[src/rtl/simd_issue_ctrl_pkg.sv]
// simd_issue_ctrl_pkg
// Shared types and helpers for the packed-SIMD issue controller:
//   RV_XLEN        - default datapath width
//   TRANS_ID_BITS  - scoreboard tag width
//   fu_op          - decoded SIMD operation (ALU class and multiply class)
//   simd_class_e   - functional-unit class of an op
//   inflight_t     - one entry of the multiplier in-flight FIFO
//   is_simd_mul()  - true for the multiply-class ops
package simd_issue_ctrl_pkg;

  localparam int unsigned RV_XLEN       = 32;
  localparam int unsigned TRANS_ID_BITS = 3;

  typedef enum logic [3:0] {
    ADD16    = 4'd0,
    SUB16    = 4'd1,
    RADD16   = 4'd2,
    URADD16  = 4'd3,
    KADD16   = 4'd4,
    UKADD16  = 4'd5,
    KSUB16   = 4'd6,
    UKSUB16  = 4'd7,
    CRAS16   = 4'd8,
    CRSA16   = 4'd9,
    KSTAS16  = 4'd10,
    UKSTSA16 = 4'd11,
    SMUL8    = 4'd12,
    UMUL8    = 4'd13
  } fu_op;

  typedef enum logic {
    SIMD_ALU = 1'b0,
    SIMD_MUL = 1'b1
  } simd_class_e;

  typedef struct packed {
    logic                     valid;
    logic [TRANS_ID_BITS-1:0] trans_id;
  } inflight_t;

  function automatic logic is_simd_mul(input fu_op op);
    return (op == SMUL8) || (op == UMUL8);
  endfunction

endpackage

[src/rtl/simd_issue_ctrl_if.sv]
// simd_issue_ctrl_if
// Issue-side handshake and writeback beat of the SIMD issue controller.
//   simd_valid_i / simd_op_i / operand_a_i / operand_b_i / trans_id_i : op from issue
//   simd_ready_o                                                       : op can be accepted
//   result_valid_o / result_o / trans_id_o / wb_hi_o                   : writeback beat
// master = issue stage / scoreboard side, slave = the controller.
interface simd_issue_ctrl_if #(
  parameter int unsigned XLEN = simd_issue_ctrl_pkg::RV_XLEN
);
  import simd_issue_ctrl_pkg::*;

  logic                     simd_valid_i;
  fu_op                     simd_op_i;
  logic [XLEN-1:0]          operand_a_i;
  logic [XLEN-1:0]          operand_b_i;
  logic [TRANS_ID_BITS-1:0] trans_id_i;
  logic                     simd_ready_o;

  logic                     result_valid_o;
  logic [XLEN-1:0]          result_o;
  logic [TRANS_ID_BITS-1:0] trans_id_o;
  logic                     wb_hi_o;

  modport master (
    output simd_valid_i, simd_op_i, operand_a_i, operand_b_i, trans_id_i,
    input  simd_ready_o, result_valid_o, result_o, trans_id_o, wb_hi_o
  );

  modport slave (
    input  simd_valid_i, simd_op_i, operand_a_i, operand_b_i, trans_id_i,
    output simd_ready_o, result_valid_o, result_o, trans_id_o, wb_hi_o
  );

endinterface

[src/rtl/simd_wb_slots.sv]
// simd_wb_slots
// Reservation shift register for the shared writeback port.
//   clk, rst_n : clock, asynchronous active-low reset
//   flush      : drops every reservation
//   set_mask   : reservations made by the op accepted this cycle
//   slots      : bit k set = writeback port busy k cycles from now
module simd_wb_slots #(
  parameter int unsigned Depth = 3
) (
  input  logic           clk,
  input  logic           rst_n,
  input  logic           flush,
  input  logic [Depth:1] set_mask,
  output logic [Depth:1] slots
);

  logic [Depth:1] merged;

  // New reservations are relative to the current cycle, so they are merged
  // before the shift; bit 1 falls off because that cycle has now arrived.
  assign merged = slots | set_mask;

  always_ff @(posedge clk or negedge rst_n) begin
    if (!rst_n) begin
      slots <= '0;
    end else if (flush) begin
      slots <= '0;
    end else begin
      slots <= merged >> 1;
    end
  end

endmodule

[src/rtl/simd_issue_ctrl.sv]
// simd_issue_ctrl
// Sequences packed-SIMD ops from issue to the single-cycle SIMD ALU or the
// pipelined SIMD multiplier and schedules their results onto one writeback
// port. Multiply results (2*XLEN) go back as a low beat then a high beat.
//   clk_i, rst_ni            : clock, asynchronous active-low reset
//   flush_i                  : kill everything not yet written back
//   issue (slave)            : issue handshake and writeback beat
//   alu_op_o/alu_a_o/alu_b_o : ALU request, alu_result_i same-cycle result
//   mul_valid_o/mul_op_o/mul_a_o/mul_b_o : multiplier request
//   mul_valid_i/mul_result_i : multiplier result, MulLatency cycles later
module simd_issue_ctrl
  import simd_issue_ctrl_pkg::*;
#(
  parameter int unsigned MulLatency = 2,
  parameter int unsigned XLEN       = RV_XLEN
) (
  input  logic                clk_i,
  input  logic                rst_ni,
  input  logic                flush_i,
  simd_issue_ctrl_if.slave    issue,
  output fu_op                alu_op_o,
  output logic [XLEN-1:0]     alu_a_o,
  output logic [XLEN-1:0]     alu_b_o,
  input  logic [XLEN-1:0]     alu_result_i,
  output logic                mul_valid_o,
  output fu_op                mul_op_o,
  output logic [XLEN-1:0]     mul_a_o,
  output logic [XLEN-1:0]     mul_b_o,
  input  logic                mul_valid_i,
  input  logic [2*XLEN-1:0]   mul_result_i
);

  localparam int unsigned SlotW = MulLatency + 1;
  localparam int unsigned PtrW  = (MulLatency > 1) ? $clog2(MulLatency) : 1;
  localparam int unsigned CntW  = $clog2(MulLatency + 1);
  localparam logic [PtrW-1:0] LastPtr = PtrW'(MulLatency - 1);

  simd_class_e              op_class;
  logic                     ready;
  logic                     alu_accept;
  logic                     mul_accept;
  logic [SlotW:1]           slot_q;
  logic [SlotW:1]           set_mask;

  logic                     alu_wb_valid_q;
  logic [XLEN-1:0]          alu_wb_data_q;
  logic [TRANS_ID_BITS-1:0] alu_wb_id_q;

  inflight_t                fifo_q [MulLatency];
  logic [PtrW-1:0]          wr_ptr_q;
  logic [PtrW-1:0]          rd_ptr_q;
  logic [CntW-1:0]          cnt_q;
  inflight_t                head;
  logic                     fifo_nonempty;
  logic                     pop;
  logic                     lo_fire;

  logic                     hi_valid_q;
  logic [XLEN-1:0]          hi_data_q;
  logic [TRANS_ID_BITS-1:0] hi_id_q;

  function automatic logic [PtrW-1:0] ptr_inc(input logic [PtrW-1:0] p);
    return (p == LastPtr) ? '0 : p + PtrW'(1);
  endfunction

  assign op_class = is_simd_mul(issue.simd_op_i) ? SIMD_MUL : SIMD_ALU;

  // Readiness looks only at the op and the reservations, never at valid,
  // so the issue stage can use it to decide whether to present the op.
  // A multiply claims two consecutive beats, hence two slots to check.
  always_comb begin
    if (op_class == SIMD_MUL) begin
      ready = !slot_q[MulLatency] && !slot_q[MulLatency+1];
    end else begin
      ready = !slot_q[1];
    end
    ready = ready && !flush_i;
  end

  assign issue.simd_ready_o = ready;
  assign alu_accept = issue.simd_valid_i && ready && (op_class == SIMD_ALU);
  assign mul_accept = issue.simd_valid_i && ready && (op_class == SIMD_MUL);

  always_comb begin
    set_mask = '0;
    if (alu_accept) begin
      set_mask[1] = 1'b1;
    end
    if (mul_accept) begin
      set_mask[MulLatency]   = 1'b1;
      set_mask[MulLatency+1] = 1'b1;
    end
  end

  simd_wb_slots #(
    .Depth (SlotW)
  ) u_slots (
    .clk      (clk_i),
    .rst_n    (rst_ni),
    .flush    (flush_i),
    .set_mask (set_mask),
    .slots    (slot_q)
  );

  // Functional-unit requests are quiet (all zero) unless the op is accepted.
  assign alu_op_o    = alu_accept ? issue.simd_op_i   : ADD16;
  assign alu_a_o     = alu_accept ? issue.operand_a_i : '0;
  assign alu_b_o     = alu_accept ? issue.operand_b_i : '0;
  assign mul_valid_o = mul_accept;
  assign mul_op_o    = mul_accept ? issue.simd_op_i   : ADD16;
  assign mul_a_o     = mul_accept ? issue.operand_a_i : '0;
  assign mul_b_o     = mul_accept ? issue.operand_b_i : '0;

  always_ff @(posedge clk_i or negedge rst_ni) begin
    if (!rst_ni) begin
      alu_wb_valid_q <= 1'b0;
      alu_wb_data_q  <= '0;
      alu_wb_id_q    <= '0;
    end else begin
      alu_wb_valid_q <= alu_accept;
      if (alu_accept) begin
        alu_wb_data_q <= alu_result_i;
        alu_wb_id_q   <= issue.trans_id_i;
      end
    end
  end

  // The multiplier returns in issue order, so the FIFO head always belongs
  // to the result arriving now. Flush only clears valid bits: the killed
  // results still come back and must pop their own entries.
  assign head          = fifo_q[rd_ptr_q];
  assign fifo_nonempty = (cnt_q != '0);
  assign pop           = mul_valid_i && fifo_nonempty;
  assign lo_fire       = pop && head.valid;

  always_ff @(posedge clk_i or negedge rst_ni) begin
    if (!rst_ni) begin
      for (int i = 0; i < int'(MulLatency); i++) begin
        fifo_q[i] <= '0;
      end
      wr_ptr_q <= '0;
      rd_ptr_q <= '0;
      cnt_q    <= '0;
    end else begin
      if (flush_i) begin
        for (int i = 0; i < int'(MulLatency); i++) begin
          fifo_q[i].valid <= 1'b0;
        end
      end
      if (mul_accept) begin
        fifo_q[wr_ptr_q] <= '{valid: 1'b1, trans_id: issue.trans_id_i};
        wr_ptr_q         <= ptr_inc(wr_ptr_q);
      end
      if (pop) begin
        rd_ptr_q <= ptr_inc(rd_ptr_q);
      end
      case ({mul_accept, pop})
        2'b10:   cnt_q <= cnt_q + CntW'(1);
        2'b01:   cnt_q <= cnt_q - CntW'(1);
        default: cnt_q <= cnt_q;
      endcase
    end
  end

  // High word waits one cycle here; its slot was reserved at accept time.
  always_ff @(posedge clk_i or negedge rst_ni) begin
    if (!rst_ni) begin
      hi_valid_q <= 1'b0;
      hi_data_q  <= '0;
      hi_id_q    <= '0;
    end else begin
      hi_valid_q <= lo_fire && !flush_i;
      if (lo_fire) begin
        hi_data_q <= mul_result_i[2*XLEN-1:XLEN];
        hi_id_q   <= head.trans_id;
      end
    end
  end

  // At most one source is live thanks to the reservations; a beat that
  // would go out in a flush cycle is killed along with everything else.
  always_comb begin
    issue.result_valid_o = 1'b0;
    issue.result_o       = '0;
    issue.trans_id_o     = '0;
    issue.wb_hi_o        = 1'b0;
    if (!flush_i) begin
      if (alu_wb_valid_q) begin
        issue.result_valid_o = 1'b1;
        issue.result_o       = alu_wb_data_q;
        issue.trans_id_o     = alu_wb_id_q;
      end else if (lo_fire) begin
        issue.result_valid_o = 1'b1;
        issue.result_o       = mul_result_i[XLEN-1:0];
        issue.trans_id_o     = head.trans_id;
      end else if (hi_valid_q) begin
        issue.result_valid_o = 1'b1;
        issue.result_o       = hi_data_q;
        issue.trans_id_o     = hi_id_q;
        issue.wb_hi_o        = 1'b1;
      end
    end
  end

  wb_single_beat: assert property (@(posedge clk_i) disable iff (!rst_ni)
    $onehot0({alu_wb_valid_q, lo_fire, hi_valid_q}));

  no_orphan_return: assert property (@(posedge clk_i) disable iff (!rst_ni)
    mul_valid_i |-> fifo_nonempty);

endmodule
[src/flat_wrapper.sv]
// flat-port wrapper written by rule: the top's interface ports become plain ports
module simd_issue_ctrl_flat import simd_issue_ctrl_pkg::*;
#(
  parameter int unsigned MulLatency = 2,
  parameter int unsigned XLEN       = RV_XLEN
)
  (clk_i, rst_ni, flush_i, alu_op_o, alu_a_o, alu_b_o, alu_result_i, mul_valid_o, mul_op_o, mul_a_o, mul_b_o, mul_valid_i, mul_result_i, issue_simd_valid_i, issue_simd_op_i, issue_operand_a_i, issue_operand_b_i, issue_trans_id_i, issue_simd_ready_o, issue_result_valid_o, issue_result_o, issue_trans_id_o, issue_wb_hi_o);
  simd_issue_ctrl_if #(.XLEN(XLEN)) issue_i ();
  input  logic clk_i;
  input  logic rst_ni;
  input  logic flush_i;
  output fu_op alu_op_o;
  output logic [XLEN-1:0] alu_a_o;
  output logic [XLEN-1:0] alu_b_o;
  input  logic [XLEN-1:0] alu_result_i;
  output logic mul_valid_o;
  output fu_op mul_op_o;
  output logic [XLEN-1:0] mul_a_o;
  output logic [XLEN-1:0] mul_b_o;
  input  logic mul_valid_i;
  input  logic [2*XLEN-1:0] mul_result_i;
  input wire logic [$bits(issue_i.simd_valid_i)-1:0] issue_simd_valid_i;
  input wire logic [$bits(issue_i.simd_op_i)-1:0] issue_simd_op_i;
  input wire logic [$bits(issue_i.operand_a_i)-1:0] issue_operand_a_i;
  input wire logic [$bits(issue_i.operand_b_i)-1:0] issue_operand_b_i;
  input wire logic [$bits(issue_i.trans_id_i)-1:0] issue_trans_id_i;
  output wire logic [$bits(issue_i.simd_ready_o)-1:0] issue_simd_ready_o;
  output wire logic [$bits(issue_i.result_valid_o)-1:0] issue_result_valid_o;
  output wire logic [$bits(issue_i.result_o)-1:0] issue_result_o;
  output wire logic [$bits(issue_i.trans_id_o)-1:0] issue_trans_id_o;
  output wire logic [$bits(issue_i.wb_hi_o)-1:0] issue_wb_hi_o;
  assign issue_i.simd_valid_i = issue_simd_valid_i;
  assign issue_i.simd_op_i = issue_simd_op_i;
  assign issue_i.operand_a_i = issue_operand_a_i;
  assign issue_i.operand_b_i = issue_operand_b_i;
  assign issue_i.trans_id_i = issue_trans_id_i;
  assign issue_simd_ready_o = issue_i.simd_ready_o;
  assign issue_result_valid_o = issue_i.result_valid_o;
  assign issue_result_o = issue_i.result_o;
  assign issue_trans_id_o = issue_i.trans_id_o;
  assign issue_wb_hi_o = issue_i.wb_hi_o;
  simd_issue_ctrl #(.MulLatency(MulLatency), .XLEN(XLEN)) u_core (.clk_i(clk_i), .rst_ni(rst_ni), .flush_i(flush_i), .issue(issue_i), .alu_op_o(alu_op_o), .alu_a_o(alu_a_o), .alu_b_o(alu_b_o), .alu_result_i(alu_result_i), .mul_valid_o(mul_valid_o), .mul_op_o(mul_op_o), .mul_a_o(mul_a_o), .mul_b_o(mul_b_o), .mul_valid_i(mul_valid_i), .mul_result_i(mul_result_i));
endmodule
[config.mk]
export PLATFORM = asap7
export DESIGN_NAME = simd_issue_ctrl_flat
export DESIGN_NICKNAME = d
export VERILOG_FILES = /design/src/rtl/simd_issue_ctrl_pkg.sv /design/src/rtl/simd_issue_ctrl_if.sv /design/src/rtl/simd_wb_slots.sv /design/src/rtl/simd_issue_ctrl.sv /design/src/flat_wrapper.sv
export SDC_FILE = /design/constraint.sdc
export NUM_CORES = 1
export LEC_CHECK = 0
export BUFFER_PORTS_ARGS = -buffer_cell BUFx2_ASAP7_75t_R
export CAP_MARGIN = 20
export CORE_UTILIZATION = 30
export CORNER = BC
export CTS_BUF_LIST = BUFx2_ASAP7_75t_R BUFx4_ASAP7_75t_R BUFx8_ASAP7_75t_R
export DETAILED_ROUTE_END_ITERATION = 8
export PLACE_DENSITY_LB_ADDON = 0.3
export SLEW_MARGIN = 30
export SYNTH_ARGS = -nofsm -noshare
export SYNTH_HDL_FRONTEND = slang
export SYNTH_SLANG_ARGS = --single-unit
[constraint.sdc]
# times in ps, capacitances in fF
create_clock -name clk_i -period 219 [get_ports clk_i]
set_input_delay 32.85 -clock clk_i [delete_from_list [all_inputs] [get_ports clk_i]]
set_output_delay 32.85 -clock clk_i [all_outputs]
set_load 5 [all_outputs]
Word-level counts from Yosys, hierarchy flattened

Index checks and enable logic that the tools add are counted.

Reduce and logical (&&, ||, !) cells: 16
Muxes and demuxes: 38
Add/sub/neg operators: 4
Order comparisons: 3
Equality and inequality tests: 4
Bitwise operators: 4

Operators with widths:

| operator                | count |
|---|---|
| $mux 32                 | 8 |
| $mux 4                  | 6 |
| $mux 1                  | 14 |
| $mux 3                  | 4 |
| $logic_and 1x1->1       | 9 |
| $bwmux 8                | 1 |
| $eq 4x4->1 const B      | 2 |
| $mux 8                  | 1 |
| $demux 4 s1             | 1 |
| $ge 2x2->1 const B      | 2 |
| $mux 2                  | 2 |
| $not 1->2               | 2 |
| $pmux 2 s2              | 1 |
| $reduce_bool 2->1       | 2 |
| $logic_not 1->1         | 3 |
| $or 2x3->3              | 1 |
| $add 1x1->1 const B     | 2 |
| $add 2x1->2 const B     | 1 |
| $eq 2x1->1 const B      | 1 |
| $eq 2x2->1 const B      | 1 |
| $lt 2x1->1 const B      | 1 |
| $sub 2x1->2 const B     | 1 |
| $logic_not 1->1 const A | 1 |
| $logic_or 1x1->1        | 1 |
| $not 1->1               | 1 |

Input bits: 172
Flip-flop bits (word level): 86
Logic and storage cells: 83

Longest topological paths before layout

Gate-level depths: netlist (run 1).

Word-level depth: 10
Mapped depth: 8
Depth with buffers taken out: 5

Hierarchy

A second synthesis (run 1) with hierarchy kept.

Cell total of the unflattened synthesis: 751
Area total of the unflattened synthesis: 90.513 sq um

By module, submodules not included:

| module          | area an instance (sq um) | cells each | times used |
|---|---|---|---|
| simd_issue_ctrl | 89.244                   | 741        | 1 |
| simd_wb_slots   | 1.268                    | 10         | 1 |

Least setup slack after synthesis (run 1)

No wires, ideal clock.

Path kind: register to output
Start: register u_core.cnt_q[1]
End: output port issue_result_o[0]
Path buffers: 3
Cell stages (with the launch flop): 8
Arrival: 181.2 ps
Path slack: 4.9 ps
Cell sequence: DFFASRHQNx1 INVx1 OA21x2 BUFx2 NAND2x2 BUFx6f BUFx6f AOI211x1

Word-level cells in the longest chain between the ends: 6

RTL lines:

| what                     | RTL line               | RTL |
|---|---|---|
| start: declaration       | simd_issue_ctrl.sv:52  | `logic [CntW-1:0] cnt_q;` |
| start signal: assignment | simd_issue_ctrl.sv:158 | `2'b10: cnt_q <= cnt_q + CntW'(1);` |
| start signal: assignment | simd_issue_ctrl.sv:159 | `2'b01: cnt_q <= cnt_q - CntW'(1);` |
| start signal: assignment | simd_issue_ctrl.sv:160 | `default: cnt_q <= cnt_q;` |
| $reduce_bool 2->1        | simd_issue_ctrl.sv:132 | `assign fifo_nonempty = (cnt_q != '0);` |
| $logic_and 1x1->1        | simd_issue_ctrl.sv:133 | `assign pop = mul_valid_i && fifo_nonempty;` |
| $logic_and 1x1->1        | simd_issue_ctrl.sv:134 | `assign lo_fire = pop && head.valid;` |
| $mux 32                  | simd_issue_ctrl.sv:192 | `end else if (lo_fire) begin` |
| $mux 32                  | simd_issue_ctrl.sv:188 | `if (alu_wb_valid_q) begin` |
| $mux 32                  | simd_issue_ctrl.sv:187 | `if (!flush_i) begin` |
| end: declaration         | flat_wrapper.sv:29     | `output wire logic [$bits(issue_i.result_o)-1:0] issue_result_o;` |

Every way passes these cells.

Final worst setup path (run 1)

Start: register u_core.rd_ptr_q
End: output port issue_result_o[11]

Word-level cells in the longest chain between the ends: 8

RTL lines:

| what                                      | RTL line               | RTL |
|---|---|---|
| start: declaration                        | simd_issue_ctrl.sv:51  | `logic [PtrW-1:0] rd_ptr_q;` |
| start signal: assignment                  | simd_issue_ctrl.sv:155 | `rd_ptr_q <= ptr_inc(rd_ptr_q);` |
| $not 1->2 (implied by the code)           | simd_issue_ctrl.sv:131 | `assign head = fifo_q[rd_ptr_q];` |
| $mux 4 (implied by the code) (3 in a row) | simd_issue_ctrl.sv:131 |  |
| $logic_and 1x1->1                         | simd_issue_ctrl.sv:134 |  |
| $mux 32                                   | simd_issue_ctrl.sv:192 |  |
| $mux 32                                   | simd_issue_ctrl.sv:188 |  |
| $mux 32                                   | simd_issue_ctrl.sv:187 |  |

Every way passes these cells. The select of a mux whose other input is x is not followed.

==> results.yml, run 1 <==
pwr:
  ir_drop_v: 0.00366
  pwr_density_cell_nw_per_um2: 13000
  cellLeakagePower_nw: 76.9
setup_path:
  crit_start: "u_core.rd_ptr_q$_DFFE_PN0P_"
  crit_family: "flip-flops"
  cp_max_fo: 35
  crit_arrival_ps: 228
  critical_path_class: "reg2out"
  worst_path_largest_cell_delay_ps: 50
  path_cells: "NOR2x1, AO21x2, BUFx10, AND4x1, AOI211x1, BUFx3"
  r2r-start: "u_core.u_slots.slots[1]$_DFF_PN0_"
  critPathLaunchType: "flop"
  cpMaxStageDelayCell: "DFFASRHQNx1"
  cp.required_ps: 186
  worst-path-stages: 6
  crit_buf_inv: 2
  reg2reg_slack_ps: 6
  timing.rr.end: "u_core.alu_wb_data_q[6]$_DFFE_PN0P_"
  cp-endpoint: "issue_result_o[11]"
  r2r_cells: 8
  setup.worst_path.end_class: "output port"
sta:
  setup_viol: 140
  worst_pin_slew_ps: 113
  max_freq_mhz: 3840
  slew_headroom_pct: 64.5
  finalCriticalPeriod_ps: 261
  hold_viol: 0
  final_max_slew_viol_count: 0
  skew_ps: 3.93
  fin_ws_ps: -41.5
  rsz0062_at_grt: "true"
  min_period_over_period_pct: 119
synthesis:
  synth_warnings: 1
  synthesis.instances: 719
  synth_compound_area_share_pct: 28.7
  synth_comb_area_leader: "compound AO/OA/AOI/OAI gates"
  yosysSeqAreaShare_pct: 36.3
  ys_types: 26
  yosys.area_share.simple_pct: 22.8
  synth_xor_area_share_pct: 0.536
  syn_area_per_cell_um2: 0.125
  synthAdderAreaFrac_pct: 0
  ys_ff_latch: 86
  netlist_area_um2: 89.7
global_route:
  grt_pass1_vias: 8136
  grt_max_degree: 69
  grt_pass1_wl_um: 4590
  grt.total_usage_pct: 9.84
  gr-total-overflow: 0
place:
  hpwl_um: 2410
  port-buffer-count: 345
  post-place-ws_ps: 5.19
  place_congestion: 0.611
run:
  drv_cap: 0
cells_and_area:
  layout-drive-gt1-share_pct: 45.7
  antenna_cells: 0
  nNetsFinal: 1368
  utilization_pct: 45.7
  syn_to_final_growth_pct: 49.1
clocking:
  htreeDepth: 3
  clkLatencyLatePin_ps: 49
  cts.sinks: 86
  clock-root-buffer: "BUFx4"
  cts_buffers: 9
  clk_pin_slew_worst_paths_ps: 20
  cts_tree: "done"
  ctsLongestPathBuffers: 2
drt:
  drt_iter0_markers: 213
  dr.pass1.iters: 4
  viasPerCell: 6.89
  drc: 0
  wl_per_cell_um: 2.46
  wl_um: 3270
  ant_nets: 0
  vias: 9137
floorplan:
  die-area_um2: 372
  core_area_um2: 293
  die_w_um: 19.3
  start_util_pct: 30.6
  top_level_ports: 347
  rows: 63
  die_y_um: 19.3
hold_path:
  hold_class: "in2reg"
status:
  violations: "negative setup slack"
  status: "finished, violations left"
-- cells by family (layout without fill, tap and decap cells) --
group	count (synthesis)	after routing
other	2	87
buffers and inverters	169	564
DFF	86	86
and+or+nand+nor	226	227
xor gates and xnor gates	3	3
AOI/OAI and AO/OA	233	234
-- where the power goes --
part	switching, mW	leakage (nW)	total, mW	internal [mW]
Combinational	0.351	66.1	0.693	0.342
Sequential	0.0842	9.64	0.695	0.610
Clock	0.205	1.18	0.356	0.152
-- metrics by stage --
| stage | hold slack [ps] | std cells | area (um^2) | power (mW) | setup TNS [ps] |
|---|---|---|---|---|---|
| floorplan | 15.9 | 804 | 93.4 | 1.15 | 0 |
| global placement | 38.8 | 1226 | 120 | 1.32 | 0 |
| detailed placement | 38.8 | 1226 | 120 | 1.33 | 0 |
| CTS | 0.0867 | 1310 | 130 | 1.73 | -1938 |
| global route | 0.191 | 1327 | 134 | 1.80 | -3226 |
| finish | 2.07 | 1327 | 134 | 1.74 | -2141 |
-- worst min-delay path by stage --
stage                                                     end                       start  depth (start not counted)
after detailed placement           u_core.fifo_q[3]$_DFF_PN0_  u_core.fifo_q[3]$_DFF_PN0_                          1
after CTS                    u_core.hi_data_q[24]$_DFFE_PN0P_            mul_result_i[56]                          3
final                        u_core.hi_data_q[20]$_DFFE_PN0P_            mul_result_i[52]                          3
after global placement             u_core.fifo_q[3]$_DFF_PN0_  u_core.fifo_q[3]$_DFF_PN0_                          1
after global routing         u_core.hi_data_q[20]$_DFFE_PN0P_            mul_result_i[52]                          3
after floorplan           u_core.alu_wb_data_q[0]$_DFFE_PN0P_                      rst_ni                          0
-- repair_timing --
item                       4_1_cts  5_1_grt
setup endpoints to repair      171      204
hold buffers                    40        6
gates resized for setup        148      101
setup buffers                   17       10
hold endpoints to repair        48        6
cloned                          11        7
pin swaps                       44       51
-- synth_stat cells (all sizes together) --
master,number,area (um^2)
AND3,168,14.7
AO21,108,9.45
BUF,88,6.82
DFFASRHQN,86,32.6
INV,81,3.57
OA21,44,4.49
AOI21,38,4.43
AOI211,35,6.12
AND4,34,3.47
NAND2,11,1.02
NOR2,6,0.525
OAI21,4,0.467
AND2,3,0.262
OA31,3,0.656
XNOR2,3,0.481
OR4,2,0.204
OR5,2,0.233
OA211,1,0.117
TIEHI,1,0.0437
TIELO,1,0.0437
-- final cells by class --
class	count	area, um^2
Clock buffer	12	1.34
Multi-Input combinational cell	464	47.4
Sequential cell	86	32.6
Tap cell	126	3.67
Timing Repair Buffer	467	41.1
Clock inverter	4	0.248
Tie cell	87	3.81
Fill cell	1541	159
Inverter	81	3.59
-- flip-flops by register name, indices dropped and copies added (netlist names) --
name,cells
u_core.hi_valid_q,1
u_core.alu_wb_valid_q,1
u_core.hi_data_q,32
u_core.cnt_q,2
u_core.alu_wb_data_q,32
u_core.u_slots.slots,2
u_core.wr_ptr_q,1
u_core.alu_wb_id_q,3
u_core.rd_ptr_q,1
u_core.fifo_q,8
u_core.hi_id_q,3
-- tightest hold or removal path, delay by kind of cell --
kind	cells	cell delay [ps]
AO/OA/AOI/OAI	1	12
buffers and inverters	1	10
AND/OR/NAND/NOR	1	10
-- per-layer routing --
layer,vias to the layer above,wire (um),GRT usage [%]
M5,0,191,3.86
M6,0,0,0
M7,-,0,0
M2,4860,1210,21.7
M3,733,1490,19.1
M4,165,377,3.69
M1,3379,-,-
-- layout by cell type (no fill, tap or decap), drive strengths merged, types with 3 or more instances in the layout --
cell | synthesis | routed
AND3 | 168 | 169
AND2 | 3 | 3
XNOR2 | 3 | 3
INV | 81 | 85
AOI211 | 35 | 35
NOR2 | 6 | 6
NAND2 | 11 | 11
OA31 | 3 | 3
OAI21 | 4 | 4
AND4 | 34 | 34
TIEHI | 1 | 86
AOI21 | 38 | 38
BUF | 88 | 479
AO21 | 108 | 108
DFFASRHQN | 86 | 86
OA21 | 44 | 44
No activity file was read; power rests on OpenSTA's default activity.
==> inputs of run 2 (changes only) <==
--- a/config.mk
+++ b/config.mk
@@ -7,7 +7,8 @@
 export LEC_CHECK = 0
 export BUFFER_PORTS_ARGS = -buffer_cell BUFx2_ASAP7_75t_R
 export CAP_MARGIN = 20
-export CORE_UTILIZATION = 30
+export CORE_MARGIN = 1.2
+export CORE_UTILIZATION = 45
 export CORNER = BC
 export CTS_BUF_LIST = BUFx2_ASAP7_75t_R BUFx4_ASAP7_75t_R BUFx8_ASAP7_75t_R
 export DETAILED_ROUTE_END_ITERATION = 8
==> run 2 against run 1 <==
  * The flow still finishes with violations (negative setup slack)
  * Power is 0.69% higher
  * Largest power group is now combinational logic
  * First-iteration DRC count is 15% higher
  * Wire length is 0.95% lower
  * Largest cell class unchanged
  * Die area is 27% lower
  * Core utilization is 24 points higher
  * Highest routed layer unchanged
  * Hold slack worse by 0.41 ps
==> results.yml, run 2 (synthesis gave the netlist of run 1 again) <==
status:
  status: "finished, violations left"
  violations: "negative setup slack"
cells_and_area:
  fin_cells: 1309
  final_cell_mix: "224 x BUFx2, 195 x BUFx3, 166 x AND3x1"
  top_regs: "u_core.alu_wb_data_q x32, u_core.hi_data_q x32, u_core.fifo_q x8"
  layout-drive-gt1-share_pct: 45.8
  fillCellCount: 1020
  nNetsFinal: 1374
  layout_commonest_cell: "BUFx2"
  antenna_cells: 0
  syn_to_final_growth_pct: 49.6
  postLayoutCellArea_um2: 134
  utilization_pct: 69.4
clocking:
  htreeDepth: 3
  clk_pin_slew_worst_paths_ps: 21
  clock-root-buffer: "BUFx4"
  clkLatencyLatePin_ps: 48
  cts_tree: "done"
  cts_buffers: 9
  cts.sinks: 86
  ctsLongestPathBuffers: 2
hold_path:
  holdPathEnd: "u_core.hi_data_q[25]$_DFFE_PN0P_"
  hold_class: "in2reg"
  worstHoldPathCells: 3
  min_from: "mul_result_i[57]"
global_route:
  grt_pass1_vias: 8178
  grt.total_usage_pct: 13.3
  gr-total-overflow: 0
  grt_max_degree: 56
  grt_pass1_wl_um: 4560
sta:
  setup_viol: 144
  min_period_over_period_pct: 118
  hold_viol: 0
  worst_pin_slew_ps: 157
  rsz0062_at_grt: "true"
  final_max_slew_viol_count: 0
  finalCriticalPeriod_ps: 258
  whs_ps: 1.66
  skew_ps: 2.85
  max_freq_mhz: 3870
  slew_headroom_pct: 50.8
  fin_ws_ps: -39.5
  totalNegativeSetupSlack_ps: -1838
drt:
  wl_um: 3240
  dr.pass1.iters: 4
  wl_per_cell_um: 2.48
  drc: 0
  highest_layer: "M5"
  ant_nets: 0
  drt_iter0_markers: 245
  drt-m2-wl_um: 1080
  vias: 9252
  routed-wl-m4_um: 422
  viasPerCell: 7.07
  route.m3.wl_um: 1550
place:
  hpwl_um: 2320
  port-buffer-count: 345
  place_inst: 1199
  place_area_um2: 119
  place_congestion: 0.617
  post-place-ws_ps: 5.74
setup_path:
  worst_path_largest_cell_delay_ps: 48
  crit_arrival_ps: 226
  cp.required_ps: 186
  cp_max_fo: 15
  crit_start: "u_core.fifo_q[3]$_DFF_PN0_"
  crit_family: "flip-flops"
  timing.rr.end: "u_core.alu_wb_data_q[28]$_DFFE_PN0P_"
  r2r_cells: 8
  setup.worst_path.end_class: "output port"
  crit_buf_inv: 2
  cpMaxStageDelayCell: "DFFASRHQNx1"
  critPathLaunchType: "flop"
  reg2reg_slack_ps: 4
  r2r-start: "u_core.u_slots.slots[1]$_DFF_PN0_"
  critical_path_class: "reg2out"
  path_cells: "NOR2x1, AO21x2, NAND2x2, BUFx12f, AOI211x1, BUFx3"
floorplan:
  rows: 51
  die_y_um: 16.5
  start_util_pct: 46.4
  top_level_ports: 347
  core_area_um2: 193
  die_w_um: 16.5
  die-area_um2: 273
pwr:
  cellLeakagePower_nw: 78.9
  total_power_mw: 1.76
  pwr_density_cell_nw_per_um2: 13100
  ir_drop_v: 0.00534
run:
  drv_cap: 0
## run 2: cell count changes in the layout (fill, tap and decap cells not counted), moves of 2 or more
cell,previous run,this run
BUFx6f,38,41
BUFx4f,0,3
BUFx12f,5,8
AND3x4,4,2
BUFx2,227,224
INVx2,6,2
INVx3,1,3
INVx4,0,2
## run 2: area by class of cell
class / count / area (um^2) / share of cell area, %
clock buffer: 10 / 1.09 / 0.815
timing repair buffer: 473 / 42.2 / 31.5
multi-input combinational: 464 / 47.2 / 35.1
inverter: 81 / 3.60 / 2.68
clock inverter: 6 / 0.744 / 0.554
sequential: 86 / 32.6 / 24.3
tie: 87 / 3.81 / 2.84
tap: 102 / 2.97 / 2.22
## run 2: layer usage
metal | track usage [%] | vias up
M6 | 0 | 0
M7 | 0 | -
M5 | 4.37 | 0
M2 | 29.7 | 4842
M4 | 4.06 | 185
M1 | - | 3392
M3 | 26.7 | 833
## run 2: repair_timing
| action | in CTS | in global routing |
|---|---|---|
| hold buffers | 37 | 10 |
| setup buffers | 23 | 9 |
| pin swaps | 63 | 72 |
| hold endpoints to repair | 43 | 12 |
| cloned | 15 | 7 |
| setup endpoints to repair | 170 | 187 |
| resized for setup | 143 | 120 |
## run 2: tightest hold or removal path, stage by stage
cell and delay, ps:
BUFx2 10, AND3x1 10, AO21x1 12
## run 2: worst max-delay path by stage
stage	end	slack, ps	cells past startpoint
2_1_floorplan	issue_result_o[0]	5	7
4_1_cts	issue_result_o[5]	-40	6
5_1_grt	issue_result_o[1]	-47	6
3_5_place_dp	issue_result_o[9]	6	6
3_3_place_gp	issue_result_o[5]	9	6
6_report	issue_result_o[12]	-39	6
## run 2: report_power, final
part	leakage [nW]	internal (mW)	switching, mW	total, mW
Sequential	9.64	0.610	0.0838	0.694
Clock	1.24	0.138	0.222	0.360
Combinational	68.0	0.350	0.352	0.702
Total	78.9	1.10	0.658	1.76
==> inputs of run 3 (changes only) <==
--- a/config.mk
+++ b/config.mk
@@ -13,6 +13,7 @@
 export CTS_BUF_LIST = BUFx2_ASAP7_75t_R BUFx4_ASAP7_75t_R BUFx8_ASAP7_75t_R
 export DETAILED_ROUTE_END_ITERATION = 8
 export PLACE_DENSITY_LB_ADDON = 0.3
+export SKIP_CTS_REPAIR_TIMING = 1
 export SLEW_MARGIN = 30
 export SYNTH_ARGS = -nofsm -noshare
 export SYNTH_HDL_FRONTEND = slang
==> run 3 against run 2 <==
  * The flow still finishes with violations (negative setup slack)
  * Via count up 1.6%
  * Clock skew grew 0.071 ps
  * Core utilization increased by 0.19 points
  * Wire length shrank 0.28%
  * First-iteration DRC count grew 3.7%
  * Die area unchanged
  * Clock power about the same
  * Register-to-register slack about the same
  * Clock-buffer cell count is the same
  * Sequential power barely moved
  * Maximum frequency about the same
  * Non-clock buffer count is 9 higher
==> results.yml, run 3 (synthesis gave the netlist of run 1 again) <==
status:
  status: "finished, violations left"
  violations: "negative setup slack"
cells_and_area:
  postLayoutCellArea_um2: 135
  syn_to_final_growth_pct: 50.0
  utilization_pct: 69.6
  antenna_cells: 0
  layout_commonest_cell: "BUFx2"
  nNetsFinal: 1382
  top_regs: "u_core.alu_wb_data_q x32, u_core.hi_data_q x32, u_core.fifo_q x8"
  final_cell_mix: "227 x BUFx2, 205 x BUFx3, 167 x AND3x1"
  fillCellCount: 1002
  layout-drive-gt1-share_pct: 46.1
setup_path:
  path_cells: "INVx1, AO21x2, BUFx4f, AND3x1, OA31x2, BUFx2"
  r2r-start: "u_core.u_slots.slots[1]$_DFF_PN0_"
  r2r_cells: 6
  timing.rr.end: "u_core.alu_wb_data_q[0]$_DFFE_PN0P_"
  reg2reg_slack_ps: 2
  cp_max_fo: 16
  cpMaxStageDelayCell: "DFFASRHQNx1"
  critical_path_class: "reg2out"
  worst_path_largest_cell_delay_ps: 48
  crit_arrival_ps: 226
  setup.worst_path.end_class: "output port"
  cp.required_ps: 186
  critPathLaunchType: "flop"
place:
  place_congestion: 0.617
  port-buffer-count: 345
  hpwl_um: 2320
  place_area_um2: 119
sta:
  totalNegativeSetupSlack_ps: -2623
  fin_ws_ps: -39.6
  rsz0062_at_grt: "true"
  worst_pin_slew_ps: 150
  setup_viol: 152
  final_max_slew_viol_count: 0
  skew_ps: 2.92
  finalCriticalPeriod_ps: 259
  slew_headroom_pct: 53.3
  hold_viol: 0
  max_freq_mhz: 3870
  min_period_over_period_pct: 118
clocking:
  clkLatencyLatePin_ps: 49
  clock-root-buffer: "BUFx4"
  htreeDepth: 3
  cts_buffers: 9
  clk_pin_slew_worst_paths_ps: 21
  cts.sinks: 86
  ctsLongestPathBuffers: 2
  cts_tree: "done"
global_route:
  grt_pass1_vias: 7656
  grt.total_usage_pct: 12.4
  grt_pass1_wl_um: 4260
  gr-total-overflow: 0
  grt_max_degree: 56
hold_path:
  min_from: "mul_result_i[55]"
  holdPathEnd: "u_core.hi_data_q[23]$_DFFE_PN0P_"
  hold_class: "in2reg"
  worstHoldPathCells: 3
drt:
  wl_per_cell_um: 2.45
  drc: 0
  viasPerCell: 7.14
  vias: 9403
  ant_nets: 0
  dr.pass1.iters: 4
  drt_iter0_markers: 254
  wl_um: 3230
floorplan:
  top_level_ports: 347
  rows: 51
  die_w_um: 16.5
  die_y_um: 16.5
  die-area_um2: 273
  start_util_pct: 46.4
  core_area_um2: 193
pwr:
  cellLeakagePower_nw: 79.6
  pwr_density_cell_nw_per_um2: 13000
  ir_drop_v: 0.00534
run:
  drv_cap: 0
[run 3: cell count changes in the layout (fill, tap and decap cells not counted), sizes merged]
cell | before | now
OA211 | 3 | 2
BUF | 483 | 492
[run 3: power breakdown]
part | switching (mW) | total, mW | internal [mW] | leakage [nW]
sequential | 0.0838 | 0.694 | 0.610 | 9.64
combinational | 0.351 | 0.699 | 0.348 | 68.7
clock | 0.223 | 0.361 | 0.138 | 1.24
total | 0.658 | 1.75 | 1.10 | 79.6
[run 3: worst max path at each step]
stage	from	endpoint	slack, ps	depth (start not counted)
2_1_floorplan	u_core.cnt_q[1]$_DFFE_PN0P_	issue_result_o[0]	5	7
3_3_place_gp	u_core.rd_ptr_q$_DFFE_PN0P_	issue_result_o[5]	9	6
3_5_place_dp	u_core.rd_ptr_q$_DFFE_PN0P_	issue_result_o[9]	6	6
4_1_cts	u_core.rd_ptr_q$_DFFE_PN0P_	issue_result_o[5]	-50	6
5_1_grt	u_core.fifo_q[3]$_DFF_PN0_	issue_result_o[13]	-46	7
6_report	u_core.fifo_q[7]$_DFF_PN0_	issue_trans_id_o[0]	-40	6
[run 3: cell type report]
class	instances	area (um^2)	area share, %
well taps	102	2.97	2.21
inverters	81	3.59	2.66
multi-input cells	463	46.9	34.9
tie cells	87	3.81	2.83
flip-flops and latches	86	32.6	24.2
repair buffers	482	42.9	31.8
clock buffers	10	1.09	0.812
clock inverters	6	0.744	0.552
[run 3: worst max-delay path, delay by kind of cell (launching register included)]
kind | cells | cell delay (ps)
flops | 1 | 48
simple gates | 1 | 26
compound gates | 2 | 45
buf+inv | 3 | 51
[run 3: layer usage]
metal | wire, um | global-route usage (%) | vias to the layer above
M6 | 0 | 0 | 0
M4 | 473 | 4.23 | 193
M1 | - | - | 3405
M2 | 1030 | 27.9 | 4931
M5 | 198 | 4.89 | 2
M7 | 0 | 0 | -
M3 | 1520 | 23.8 | 872
[run 3: through the flow]
step	std cells	power [mW]	setup slack, ps	hold WS [ps]
final	1317	1.75	-39.6	2.20
after global routing	1317	1.81	-45.9	-0.0946
after CTS	1215	1.67	-50.3	-7.08
after detailed placement	1199	1.32	5.74	39.6
after global placement	1199	1.31	9.00	39.3
after floorplan	804	1.15	4.92	15.9
